**src/rtl/scaler_v_sched.sv**
```systemverilog
// scaler_v_sched -- row scheduler for the vertical scaling DSP stage.
//
// For every output row it derives the source row (iy) and the filter phase
// from a fixed-point position accumulator. It waits until the line buffer
// holds the bottom row of the kernel window, then streams one column per
// ready cycle of line-buffer reads. Once the last column has passed the
// read and DSP latency it reports the row as done, and after the last row
// it reports the frame as done.
//
// Ports:
//   clk, rst_n        clock, asynchronous active-low reset
//   cfg_start         one-cycle start pulse, latches cfg_* (dropped when busy)
//   cfg_dst_width     output columns per row (>=1)
//   cfg_dst_height    output rows (>=1)
//   cfg_src_height    source rows (>=1)
//   cfg_v_step        src/dst ratio, STEP_FRAC fractional bits
//   lb_line_cnt       source rows already written to the line buffer
//   out_ready         downstream accepts new columns
//   busy              frame in progress
//   rd_en/rd_row/rd_col  line-buffer read strobe, top window row, column
//   coef_phase        coefficient phase, constant for the whole row
//   dsp_din_en        rd_en delayed by RD_LATENCY (aligned to read data)
//   row_done          pulse when the row's last result leaves the DSP
//   frame_done        pulse together with the last row_done
//   lb_release_row    lowest source row still needed
//
// Optional build macro SCALER_V_SCHED_STAT_EN adds stat_stall_cnt: the
// number of WAIT cycles plus RUN cycles with out_ready low. It clears on
// an accepted cfg_start and saturates at all-ones.
module scaler_v_sched #(
  parameter int KERNEL_MAX      = 4,
  parameter int PHASE_BITWIDTH  = 5,
  parameter int STEP_FRAC       = 16,
  parameter int WIDTH_BITWIDTH  = 12,
  parameter int HEIGHT_BITWIDTH = 12,
  parameter int RD_LATENCY      = 1,
  parameter int DSP_LATENCY     = 4
) (
  input  logic                                clk,
  input  logic                                rst_n,
  input  logic                                cfg_start,
  input  logic [WIDTH_BITWIDTH-1:0]           cfg_dst_width,
  input  logic [HEIGHT_BITWIDTH-1:0]          cfg_dst_height,
  input  logic [HEIGHT_BITWIDTH-1:0]          cfg_src_height,
  input  logic [HEIGHT_BITWIDTH+STEP_FRAC-1:0] cfg_v_step,
  input  logic [HEIGHT_BITWIDTH:0]            lb_line_cnt,
  input  logic                                out_ready,
  output logic                                busy,
  output logic                                rd_en,
  output logic [HEIGHT_BITWIDTH-1:0]          rd_row,
  output logic [WIDTH_BITWIDTH-1:0]           rd_col,
  output logic [PHASE_BITWIDTH-1:0]           coef_phase,
  output logic                                dsp_din_en,
  output logic                                row_done,
  output logic                                frame_done,
  output logic [HEIGHT_BITWIDTH-1:0]          lb_release_row
`ifdef SCALER_V_SCHED_STAT_EN
  ,output logic [31:0]                        stat_stall_cnt
`endif
);
  localparam int ACC_W     = HEIGHT_BITWIDTH + STEP_FRAC;
  localparam int HALF      = KERNEL_MAX / 2;
  localparam int DRAIN_LAT = RD_LATENCY + DSP_LATENCY;
  localparam int CNT_W     = $clog2(DRAIN_LAT + 1);
  localparam logic [HEIGHT_BITWIDTH-1:0] TOP_OFS = HEIGHT_BITWIDTH'(HALF - 1);
  localparam logic [HEIGHT_BITWIDTH:0]   BOT_OFS = (HEIGHT_BITWIDTH+1)'(HALF);

  typedef enum logic [1:0] {S_IDLE, S_WAIT, S_RUN, S_DRAIN} state_t;
  state_t state, state_nxt;

  logic [WIDTH_BITWIDTH-1:0]  dst_width;
  logic [HEIGHT_BITWIDTH-1:0] dst_height, src_height, dst_row;
  logic [ACC_W-1:0]           v_step, acc, acc_adv;
  logic [ACC_W:0]             acc_sum;
  logic [CNT_W-1:0]           drain_cnt;
  logic [RD_LATENCY:1]        vld_pipe;

  logic [HEIGHT_BITWIDTH-1:0] iy, top;
  logic [HEIGHT_BITWIDTH:0]   bot_raw, src_max, bot;
  logic                       lines_ok, col_last, row_last, drain_done;

  // Kernel window, clamped to the source frame.
  assign iy      = acc[ACC_W-1:STEP_FRAC];
  assign top     = (iy >= TOP_OFS) ? (iy - TOP_OFS) : '0;
  assign bot_raw = {1'b0, iy} + BOT_OFS;
  assign src_max = {1'b0, src_height} - (HEIGHT_BITWIDTH+1)'(1);
  assign bot     = (bot_raw > src_max) ? src_max : bot_raw;

  // Whole source frame already buffered also releases the wait.
  assign lines_ok   = (lb_line_cnt > bot) || (lb_line_cnt >= {1'b0, src_height});
  assign col_last   = (rd_col == dst_width - WIDTH_BITWIDTH'(1));
  assign row_last   = (dst_row == dst_height - HEIGHT_BITWIDTH'(1));
  assign drain_done = (drain_cnt == CNT_W'(DRAIN_LAT));

  // Accumulator advance saturates instead of wrapping.
  assign acc_sum = {1'b0, acc} + {1'b0, v_step};
  assign acc_adv = acc_sum[ACC_W] ? '1 : acc_sum[ACC_W-1:0];

  assign busy           = (state != S_IDLE);
  assign rd_row         = top;
  assign lb_release_row = top;
  assign coef_phase     = acc[STEP_FRAC-1 -: PHASE_BITWIDTH];
  assign dsp_din_en     = vld_pipe[RD_LATENCY];

  always_ff @(posedge clk or negedge rst_n) begin
    if (!rst_n) state <= S_IDLE;
    else        state <= state_nxt;
  end

  always_comb begin
    state_nxt  = state;
    rd_en      = 1'b0;
    row_done   = 1'b0;
    frame_done = 1'b0;
    case (state)
      S_IDLE:  if (cfg_start) state_nxt = S_WAIT;
      S_WAIT:  if (lines_ok)  state_nxt = S_RUN;
      S_RUN: begin
        if (out_ready) begin
          rd_en = 1'b1;
          if (col_last) state_nxt = S_DRAIN;
        end
      end
      S_DRAIN: begin
        if (drain_done) begin
          row_done = 1'b1;
          if (row_last) begin
            frame_done = 1'b1;
            state_nxt  = S_IDLE;
          end else begin
            state_nxt  = S_WAIT;
          end
        end
      end
      default: state_nxt = S_IDLE;
    endcase
  end

  always_ff @(posedge clk or negedge rst_n) begin
    if (!rst_n) begin
      dst_width  <= '0;
      dst_height <= '0;
      src_height <= '0;
      v_step     <= '0;
      acc        <= '0;
      dst_row    <= '0;
      rd_col     <= '0;
      drain_cnt  <= '0;
    end else begin
      case (state)
        S_IDLE: begin
          if (cfg_start) begin
            dst_width  <= cfg_dst_width;
            dst_height <= cfg_dst_height;
            src_height <= cfg_src_height;
            v_step     <= cfg_v_step;
            acc        <= '0;
            dst_row    <= '0;
            rd_col     <= '0;
          end
        end
        S_WAIT: rd_col <= '0;
        S_RUN: begin
          drain_cnt <= '0;
          if (out_ready && !col_last) rd_col <= rd_col + WIDTH_BITWIDTH'(1);
        end
        S_DRAIN: begin
          if (drain_done) begin
            drain_cnt <= '0;
            // Park the accumulator at 0 after the frame so idle outputs are clean.
            if (row_last) acc <= '0;
            else begin
              acc     <= acc_adv;
              dst_row <= dst_row + HEIGHT_BITWIDTH'(1);
            end
          end else begin
            drain_cnt <= drain_cnt + CNT_W'(1);
          end
        end
        default: ;
      endcase
    end
  end

  // Read-latency alignment of the DSP enable; reset discards in-flight bits.
  always_ff @(posedge clk or negedge rst_n) begin
    if (!rst_n) vld_pipe <= '0;
    else begin
      vld_pipe[1] <= rd_en;
      for (int i = 2; i <= RD_LATENCY; i++) vld_pipe[i] <= vld_pipe[i-1];
    end
  end

`ifdef SCALER_V_SCHED_STAT_EN
  always_ff @(posedge clk or negedge rst_n) begin
    if (!rst_n) stat_stall_cnt <= '0;
    else if (state == S_IDLE && cfg_start) stat_stall_cnt <= '0;
    else if (((state == S_WAIT) || (state == S_RUN && !out_ready)) &&
             (stat_stall_cnt != 32'hFFFF_FFFF))
      stat_stall_cnt <= stat_stall_cnt + 32'd1;
  end
`endif

endmodule

```
**config.mk**
```make
export PLATFORM = ihp-sg13g2
export DESIGN_NAME = scaler_v_sched
export DESIGN_NICKNAME = d
export VERILOG_FILES = /design/src/rtl/scaler_v_sched.sv
export SDC_FILE = /design/constraint.sdc
export NUM_CORES = 1
export LEC_CHECK = 0
export BUFFER_PORTS_ARGS = -buffer_cell sg13g2_buf_2
export CAP_MARGIN = 0
export CORE_MARGIN = 17
export CORE_UTILIZATION = 45
export DETAILED_ROUTE_END_ITERATION = 8
export SETUP_SLACK_MARGIN = 0.3
export SLEW_MARGIN = 40
export SYNTH_ARGS = -nofsm -noshare
export SYNTH_HDL_FRONTEND = slang
export SYNTH_SLANG_ARGS = --single-unit
```
**constraint.sdc**
```tcl
create_clock -name clk -period 3 [get_ports clk]
set_clock_uncertainty 0.05 [all_clocks]
set_input_delay 0.6 -clock clk [delete_from_list [all_inputs] [get_ports clk]]
set_output_delay 0.6 -clock clk [all_outputs]
set_load 0.01 [all_outputs]
```
Word-level counts from Yosys, hierarchy flattened
Cells that the tools add are included.
- output and inout port bits: 46
- register bits after elaboration: 122
- logic and storage cells: 78
- input port bits: 81
- $add $sub $neg: 9
- reductions and logical operators: 13
- order comparisons: 4
- multiplexer cells: 29
- equality and inequality tests: 13
- operators with widths (cell ; count):
    $mux W28 ; 4
    $mux W12 ; 5
    $pmux W28 S2 ; 1
    $pmux W12 S3 ; 1
    $sub A12 B1 Y12 const B ; 3
    $add A28 B28 Y29 ; 1
    $gt A13 B13 Y1 ; 2
    $add A12 B1 Y12 const B ; 2
    $eq A12 B12 Y1 ; 2
    $pmux W12 S2 ; 1
    $ne A2 B2 Y1 const B ; 7
    $add A12 B2 Y13 const B ; 1
    $ge A13 B12 Y1 ; 1
    $mux W13 ; 1
    $sub A12 B1 Y13 const B ; 1
    $ge A12 B1 Y1 const B ; 1
    $mux W2 ; 5
    $mux W1 ; 8
    $pmux W2 S4 ; 1
    $pmux W3 S2 ; 1
    $reduce_and A3 Y1 ; 2
    $reduce_bool A2 Y1 ; 3
    $reduce_and A5 Y1 ; 1
    $eq A2 B2 Y1 const B ; 2
    other kinds (11) ; 11

Logic depth before layout (Yosys ltp)
Gate-level depths: netlist (run 1).
- word-level depth: 7
- mapped depth: 19
- gate-level depth less buffers: 14

Least setup slack after synthesis (run 1)
No wires, ideal clock.
- kind: reg-to-reg
- from: reg src_height[1]
- to: reg state[1]
- setup time: 132 ps
- buffers on the path: 5
- cell stages (with the launch flop): 20
- period minus slack after synthesis: 2675 ps
- slack: 325 ps
- arrival: 2493 ps
- data required time: 2818 ps
- cells stage by stage: dfrbpq_1 > buf_16 > nor4_2 > nand4_1 > buf_4 > or3_1 > buf_4 > nor2_2 > a21oi_2 > and2_2 > a221oi_1 > a21oi_2 > buf_8 > buf_16 > mux2_2 > a221oi_1 > o21ai_1 > nand4_1 > a221oi_1 > xnor2_1
- longest elaborated chain between the ends: 7
- elaborated cells between the ends (all ways): 8
- those cells by class: 1 x add/sub; 3 x order compare; 1 x eq/ne; 1 x mux; 2 x reduce/logical
- RTL lines (element ; line ; text):
    from (decl) ; 72 ; logic [HEIGHT_BITWIDTH-1:0] dst_height, src_height, dst_row;
    from (signal assigned) ; 155 ; src_height <= cfg_src_height;
    $sub A12 B1 Y13 ; 86 ; assign src_max = {1'b0, src_height} - (HEIGHT_BITWIDTH+1)'(1);
    $gt A13 B13 Y1 ; 87 ; assign bot = (bot_raw > src_max) ? src_max : bot_raw;
    $mux W13 ; 87 ;
    $gt A13 B13 Y1 ; 90 ; assign lines_ok = (lb_line_cnt > bot) || (lb_line_cnt >= {1'b0, src_height});
    $logic_or A1 B1 Y1 * ; 90 ;
    $ne A2 B2 Y1 (no source line) * ; -- ;
    $reduce_and A5 Y1 (no source line) * ; -- ;
    to (signal assigned) ; 107 ; else state <= state_nxt;
    to (decl) ; 69 ; state_t state, state_nxt;
Every way passes the cells marked *; elsewhere a longest branch is shown, timed or not.
A chain may end at the register's enable or synchronous reset.

Final worst setup path (run 1)
- from: reg src_height[2]
- to: reg state[1]
The elaborated chain is that of the path after synthesis.

==> results of run 1 <==
## sequential cells by signal (all words and copies together) (netlist names)
register	flops
acc	28
v_step	28
dst_height	12
dst_row	12
dst_width	12
rd_col	12
src_height	12
drain_cnt	3
state	2
dsp_din_en	1
## repair_timing
item	CTS	global route
endpoints found under the hold margin	0	0
pin swaps	22	34
resized for setup	28	31
endpoints found under the setup margin	49	54
setup buffers	42	28
## cell usage after synthesis
cell type  count  share of area
or4_1          5         0.0043
buf_16         3         0.0081
a221oi_1      24          0.021
a21oi_2        2         0.0017
inv_1         49          0.016
nor3_1        37          0.020
nor3_2         2         0.0019
buf_1         92          0.040
mux2_1        60          0.064
and4_1         6         0.0052
and4_2         1        0.00097
and2_1        28          0.015
a21o_1        29          0.022
xnor2_1       69          0.059
nor2_1       108          0.046
nand2_1       88          0.038
dfrbpq_1     122           0.35
buf_8          6         0.0084
and3_1         5         0.0038
nor2b_1       26          0.014
xor2_1        37          0.032
or3_1         10         0.0075
nand3b_1       8         0.0060
nor4_2         1         0.0013
a22oi_1       23          0.015
o21ai_1      115          0.062
nor4_1        12         0.0077
or2_1         13         0.0070
or2_2          1        0.00064
inv_4          1        0.00064
buf_4          8         0.0069
a21oi_1       77          0.041
buf_2         15         0.0081
nand3_1       41          0.022
nand4_1       21          0.014
nor2_2         2         0.0013
inv_2          3         0.0013
nand2b_1      25          0.013
and2_2         2         0.0013
mux2_2         7         0.0083
## cells by family (layout without fill, tap and decap cells)
logic type	after synthesis	in the layout	synth area share
xor+xnor	106	106	0.09116
simple gates	442	442	0.2311
compound gates	270	270	0.1622
mux	67	67	0.07278
flops	122	122	0.3541
buf+inv	177	401	0.08869
## worst reg2reg max path: cells and delay by family (launching register included)
family | cells | stage delay, ns
flip-flops | 1 | 0.19
multiplexers | 1 | 0.10
AO/OA/AOI/OAI | 3 | 0.46
buffers and inverters | 18 | 1.36
AND/OR/NAND/NOR | 2 | 0.34
XOR/XNOR | 2 | 0.21
## per-layer routing
| metal | part of all wire | GRT usage |
|---|---|---|
| Metal2 | 0.52 | 0.2208 |
| Metal3 | 0.45 | 0.1450 |
| Metal4 | 0.031 | 0.003873 |
| Metal5 | 0 | 0 |
## final timing paths
check / slack, ns / endpoint / cells past startpoint / from
min in group asynchronous: 0.43 / dst_width[2]$_DFFE_PN0P_ / 1 / rst_n
worst min register to register: 0.27 / drain_cnt[2]$_DFFE_PN0P_ / 2 / drain_cnt[2]$_DFFE_PN0P_
worst max-delay path: 0.18 / state[1]$_DFFE_PN0P_ / 26 / src_height[2]$_DFFE_PN0P_
worst min-delay path: 0.27 / drain_cnt[2]$_DFFE_PN0P_ / 2 / drain_cnt[2]$_DFFE_PN0P_
worst max register to register: 0.18 / state[1]$_DFFE_PN0P_ / 26 / src_height[2]$_DFFE_PN0P_
max in group asynchronous: 1.75 / dst_row[10]$_DFFE_PN0P_ / 4 / rst_n
## layout make-up
cell class / instances / share of cell area
Clock buffer: 49 / 0.07569
Multi-Input combinational cell: 885 / 0.4800
Sequential cell: 122 / 0.3022
Timing Repair Buffer: 293 / 0.1253
Clock inverter: 6 / 0.001643
Inverter: 53 / 0.01525
## report_power, final
group	switching (mW)	total, mW	internal [mW]
clock network	0.649	2.23	1.58
logic	2.07	3.99	1.92
registers	0.513	3.62	3.11
total	3.23	9.84	6.61
## through the flow
stage,utilization,instances
6_report,0.5449,1408
4_1_cts,0.5351,1380
5_1_grt,0.5449,1408
3_5_place_dp,0.4809,1283
3_3_place_gp,0.4809,1283
2_1_floorplan,-,1184
==> impl_summary.log, run 1 <==
[metrics] max-slew headroom at the worst pin: 0.8504
[metrics] Post-route DRC: 0
[metrics] horizontal die dimension: 227.7 um
[metrics] number of buffers created by CTS: 49
[metrics] register bit count reported by yosys: 122
[metrics] combined flip-flop and latch cell area: 6006 sq um
[metrics] detailed-route via count: 8,716
[metrics] worst hold path type: reg2reg
[metrics] Post-Syn Nets: 1,265
[metrics] DR WL Metal4: 1107 um
[metrics] area grow syn2layout: 17.74%
[metrics] CTS root buf: buf_8
[metrics] number of clock sinks: 122
[metrics] violations in the final reports: max-fanout violations
[metrics] final routed wire length divided by cell count: 25.11 um
[metrics] Peak supply drop: 8.229 mV
[metrics] num ports: 127
[metrics] final critical-path share of the clock period: 0.9405
[metrics] Port Buffers: 126
[metrics] Critical Path End Type: flip-flop
[metrics] mapped cell area: 16,880 sq um
[metrics] sequential-to-total area share from yosys stat: 0.3541
[metrics] die height: 227.7 um
[metrics] post-cts hold buffer count: 0
[metrics] global-route wire length before repair: 56,390 um
[metrics] instance count of the mapped netlist: 1,184
[metrics] largest net degree at the start of global routing: 17
[metrics] outcome: finished with violations
[metrics] gr usage total: 0.09042
[metrics] Final Critical Period: 2.822 ns
[metrics] routability congestion estimate from global placement: 0.5372
[metrics] worst skew pair latency: 0.37 ns
[metrics] Maximum Capacitance Violations: 0
[metrics] critical path's largest stage delay: 0.19 ns
[metrics] number of antenna violations at the first check in global routing: 0
[metrics] endpoint arrival time on the critical path: 3.01 ns
[metrics] initial cell density of the core: 0.4628
[metrics] max-slew violations: 0
[metrics] proportion of layout cells with a drive suffix above 1: 0.1854
[metrics] CTS max path bufs: 3
[metrics] Static Leak: 1154 nW
[metrics] type of element launching the critical path: flip-flop
[metrics] total of fill cells in the finished design: 2,084
[metrics] number of max-fanout violations in the final report: 1
[metrics] total routed wirelength: 35,360 um
[metrics] standard cell area after detailed placement: 17,540 sq um
[metrics] hpwl dp: 26,540 um
[metrics] vias in the first global route: 8,794
[metrics] Post-Route Setup TNS: 0 ns
[metrics] largest fanout on the critical path: 4
[metrics] Tapcell Cnt: 0
[metrics] overall power: 9.842 mW
[metrics] required time worst endpoint: 3.19 ns
[metrics] critical path class: reg2reg
[metrics] count of H-tree levels built during CTS: 5
[metrics] via density per instance: 6.190
[metrics] area enclosed by the die boundary: 51,840 sq um
[metrics] first-iteration detailed-routing DRC count: 431
[metrics] Peak Freq: 0.3544 GHz
[metrics] layout net count: 1,485
[metrics] Most Frequent Cell on Critical Path: buf_1
[metrics] number of antenna repair diodes: 0
[metrics] RSZ-0062 raised after global routing: yes
[metrics] multi-input gate area in the final layout: 9538 sq um
[metrics] post-route Metal2 wirelength: 18,500 um
[metrics] commonest non-fill, non-tap cells in the layout: 144 x buf_1, 142 x buf_2, 115 x o21ai_1
[metrics] power density cells: 495.3 nW/um^2
[metrics] kind of cell with the highest combined delay on the critical path: buffers and inverters
[metrics] smallest setup slack after layout: 0.1784 ns
[metrics] amount of wire on Metal3 after detailed routing: 15,750 um
[metrics] Place WS: 0.01800 ns
[metrics] final-layout worst hold slack: 0.2720 ns
[metrics] Final setup viols: 0
[metrics] Clk pin slew, worst setup/hold paths: 0.03 ns
[metrics] Warnings, synthesis: 1
[metrics] mean post-synth cell area: 14.26 sq um
[metrics] number of search-and-repair iterations in the first detailed-routing pass: 4
[metrics] slew at the pin with the worst max-slew slack: 0.3751 ns
[metrics] Worst path slowest cell: dfrbpq_2
[metrics] total core area: 36,470 sq um
[metrics] cell area after layout: 19,870 sq um
[metrics] antenna-violating nets left: 0
[metrics] leading cell type in the layout, fill and taps excluded: buf_1
[metrics] clock tree from TritonCTS: built
[metrics] number of buffers and inverters on the critical path: 18
[metrics] GRT overflow: 0
[metrics] Cell Rows: 50
[metrics] Final Hold Fails: 0
[metrics] distinct cell type count of the synthesized netlist: 40
Note: power is estimated with default switching activity, not from simulation.
==> run 2, diff against run 1 <==
- ABC_CLOCK_PERIOD_IN_PS: unset -> 3000
- CORE_UTILIZATION: 45 -> 28
- GPL_TIMING_DRIVEN: unset -> 0
==> run 2 against run 1 <==
Net effect: the run ends with max-fanout violations, negative setup slack unresolved; power rose by 7.9%; core utilization down 18 points; global-route usage fell by 1.9 points; non-clock buffer count increased by 109; sequential power is 6.4% lower; final area grew 8.3%; largest cell class unchanged; highest routed layer is now Metal5.
==> impl_summary.log, run 2 (same netlist as run 1, synthesis figures left out) <==
[metrics] Worst R2R Setup Slack: -0.12 ns
[metrics] max-slew headroom at the worst pin: 0.8453
[metrics] Final setup viols: 2
[metrics] Metal3 track utilization from global routing: 0.1134
[metrics] type of element launching the critical path: flip-flop
[metrics] horizontal die dimension: 279.5 um
[metrics] number of search-and-repair iterations in the first detailed-routing pass: 5
[metrics] number of max-fanout violations in the final report: 1
[metrics] smallest setup slack after layout: -0.1222 ns
[metrics] CTS root buf: buf_8
[metrics] multi-input gate area in the final layout: 9609 sq um
[metrics] Peak supply drop: 14.29 mV
[metrics] standard cell area after detailed placement: 18,480 sq um
[metrics] worst hold path type: reg2reg
[metrics] global-route wire length before repair: 64,590 um
[metrics] Final Hold Fails: 0
[metrics] power density cells: 493.3 nW/um^2
[metrics] largest registers: acc x28, v_step x28
[metrics] Maximum Capacitance Violations: 0
[metrics] final routed wire length divided by cell count: 28.61 um
[metrics] number of clock sinks: 122
[metrics] first-iteration detailed-routing DRC count: 510
[metrics] Static Leak: 2495 nW
[metrics] via density per instance: 6.229
[metrics] area grow syn2layout: 27.54%
[metrics] combined flip-flop and latch cell area: 5980 sq um
[metrics] die height: 279.5 um
[metrics] slew at the pin with the worst max-slew slack: 0.3879 ns
[metrics] hpwl dp: 33,260 um
[metrics] most used routing layer: Metal2
[metrics] largest fanout on the critical path: 8
[metrics] leading cell type in the layout, fill and taps excluded: buf_1
[metrics] largest net degree at the start of global routing: 17
[metrics] post-placement cell count: 1,374
[metrics] required time worst endpoint: 3.19 ns
[metrics] proportion of layout cells with a drive suffix above 1: 0.2030
[metrics] Metal4 layer usage reported by global route: 0.004451
[metrics] layout net count: 1,594
[metrics] vias in the first global route: 9,257
[metrics] number of antenna repair diodes: 0
[metrics] Critical Path End Type: flip-flop
[metrics] endpoint arrival time on the critical path: 3.31 ns
[metrics] GR Layer Usage Metal2: 0.1748
[metrics] Cell Rows: 64
[metrics] Port Buffers: 121
[metrics] area enclosed by the die boundary: 78,130 sq um
[metrics] share of the core filled with cells: 0.3635
[metrics] antenna-violating nets left: 0
[metrics] outcome: finished with violations
[metrics] Clk pin slew, worst setup/hold paths: 0.02 ns
[metrics] gr usage total: 0.07155
[metrics] total of fill cells in the finished design: 3,827
[metrics] critical path class: reg2reg
[metrics] overall power: 10.62 mW
[metrics] num ports: 127
[metrics] cell area after layout: 21,530 sq um
[metrics] Final Critical Period: 3.122 ns
[metrics] Peak Freq: 0.3203 GHz
[metrics] total core area: 59,220 sq um
[metrics] Tapcell Cnt: 0
[metrics] worst skew pair latency: 0.37 ns
[metrics] count of H-tree levels built during CTS: 5
[metrics] number of antenna violations at the first check in global routing: 0
[metrics] max-slew violations: 0
[metrics] final critical-path share of the clock period: 1.041
[metrics] total routed wirelength: 43,400 um
[metrics] violations in the final reports: max-fanout violations, negative setup slack
[metrics] GRT overflow: 0
[metrics] commonest non-fill, non-tap cells in the layout: 204 x buf_1, 148 x buf_2, 120 x dfrbpq_1
[metrics] detailed-route via count: 9,449
[metrics] Post-route DRC: 0
[metrics] final cell count without fillers: 1,517
[metrics] RSZ-0062 raised after global routing: yes
[metrics] number of buffers created by CTS: 49
[metrics] clock tree from TritonCTS: built
[metrics] initial cell density of the core: 0.2850
[metrics] CTS max path bufs: 3
[metrics] routability congestion estimate from global placement: 0.5169
## run 2: changes by cell type in the layout (fill, tap and decap cells not counted), sizes merged
cell / before / now
buf: 342 / 451
## run 2: repair_timing
item                                    in CTS  in global routing
hold buffers                                 0                  0
gates resized for setup                     72                 59
pin swaps                                   44                 50
endpoints found under the setup margin      59                 65
setup buffers                               52                 36
## run 2: path summary, 6_finish.rpt
kind | from | end | cells past startpoint
setup / recovery | src_height[1]$_DFFE_PN0P_ | state[1]$_DFFE_PN0P_ | 24
hold / removal | drain_cnt[2]$_DFFE_PN0P_ | drain_cnt[2]$_DFFE_PN0P_ | 2
setup reg to reg | src_height[1]$_DFFE_PN0P_ | state[1]$_DFFE_PN0P_ | 24
hold reg to reg | drain_cnt[2]$_DFFE_PN0P_ | drain_cnt[2]$_DFFE_PN0P_ | 2
max in group asynchronous | rst_n | acc[15]$_DFFE_PN0P_ | 5
min in group asynchronous | rst_n | v_step[4]$_DFFE_PN0P_ | 2
## run 2: cell type report
cell class | count | share of cell area
inverters | 53 | 0.01416
clock inverters | 6 | 0.001517
plain buffers | 124 | 0.06431
repair buffers | 278 | 0.1260
clock buffers | 49 | 0.06987
multi-input cells | 885 | 0.4464
flip-flops and latches | 122 | 0.2778
## run 2: critical path, cell delays in order, from the launching register on
cell and delay, ns:
dfrbpq_2 0.19, buf_16 0.08, buf_16 0.07, nor4_2 0.12
buf_2 0.14, nand4_1 0.13, buf_4 0.12, buf_8 0.07
nor3_2 0.18, nand2_1 0.10, a22oi_1 0.12, a21o_1 0.15
a22oi_1 0.10, a21oi_2 0.10, buf_8 0.09, buf_16 0.07
buf_16 0.07, buf_16 0.07, mux2_2 0.11, a221oi_1 0.11
o21ai_1 0.12, nand4_1 0.20, a221oi_1 0.19, buf_2 0.14
xnor2_1 0.09
## run 2: stage by stage
stage	worst slack [ns]	hold slack (ns)	TNS (ns)
CTS	-0.03688	0.2666	-0.03688
finish	-0.1222	0.2696	-0.2112
global route	-0.2998	0.2909	-0.6572
floorplan	0.3252	0.2383	0
global placement	-0.2517	0.2558	-1.813
detailed placement	-1.121	0.2576	-11.99
## run 2: power by group
group          internal [mW]  switching [mW]
Combinational           2.45            2.55
Sequential              3.09           0.302
Clock                   1.58           0.646
Total                   7.12            3.50
## run 2: per-layer routing
metal,share of wire,up-vias,routed length [um]
Metal5,0.000069,-,3
Metal4,0.056,2,2417
Metal3,0.43,340,18800
Metal2,0.51,4294,22180
Metal1,-,4813,-
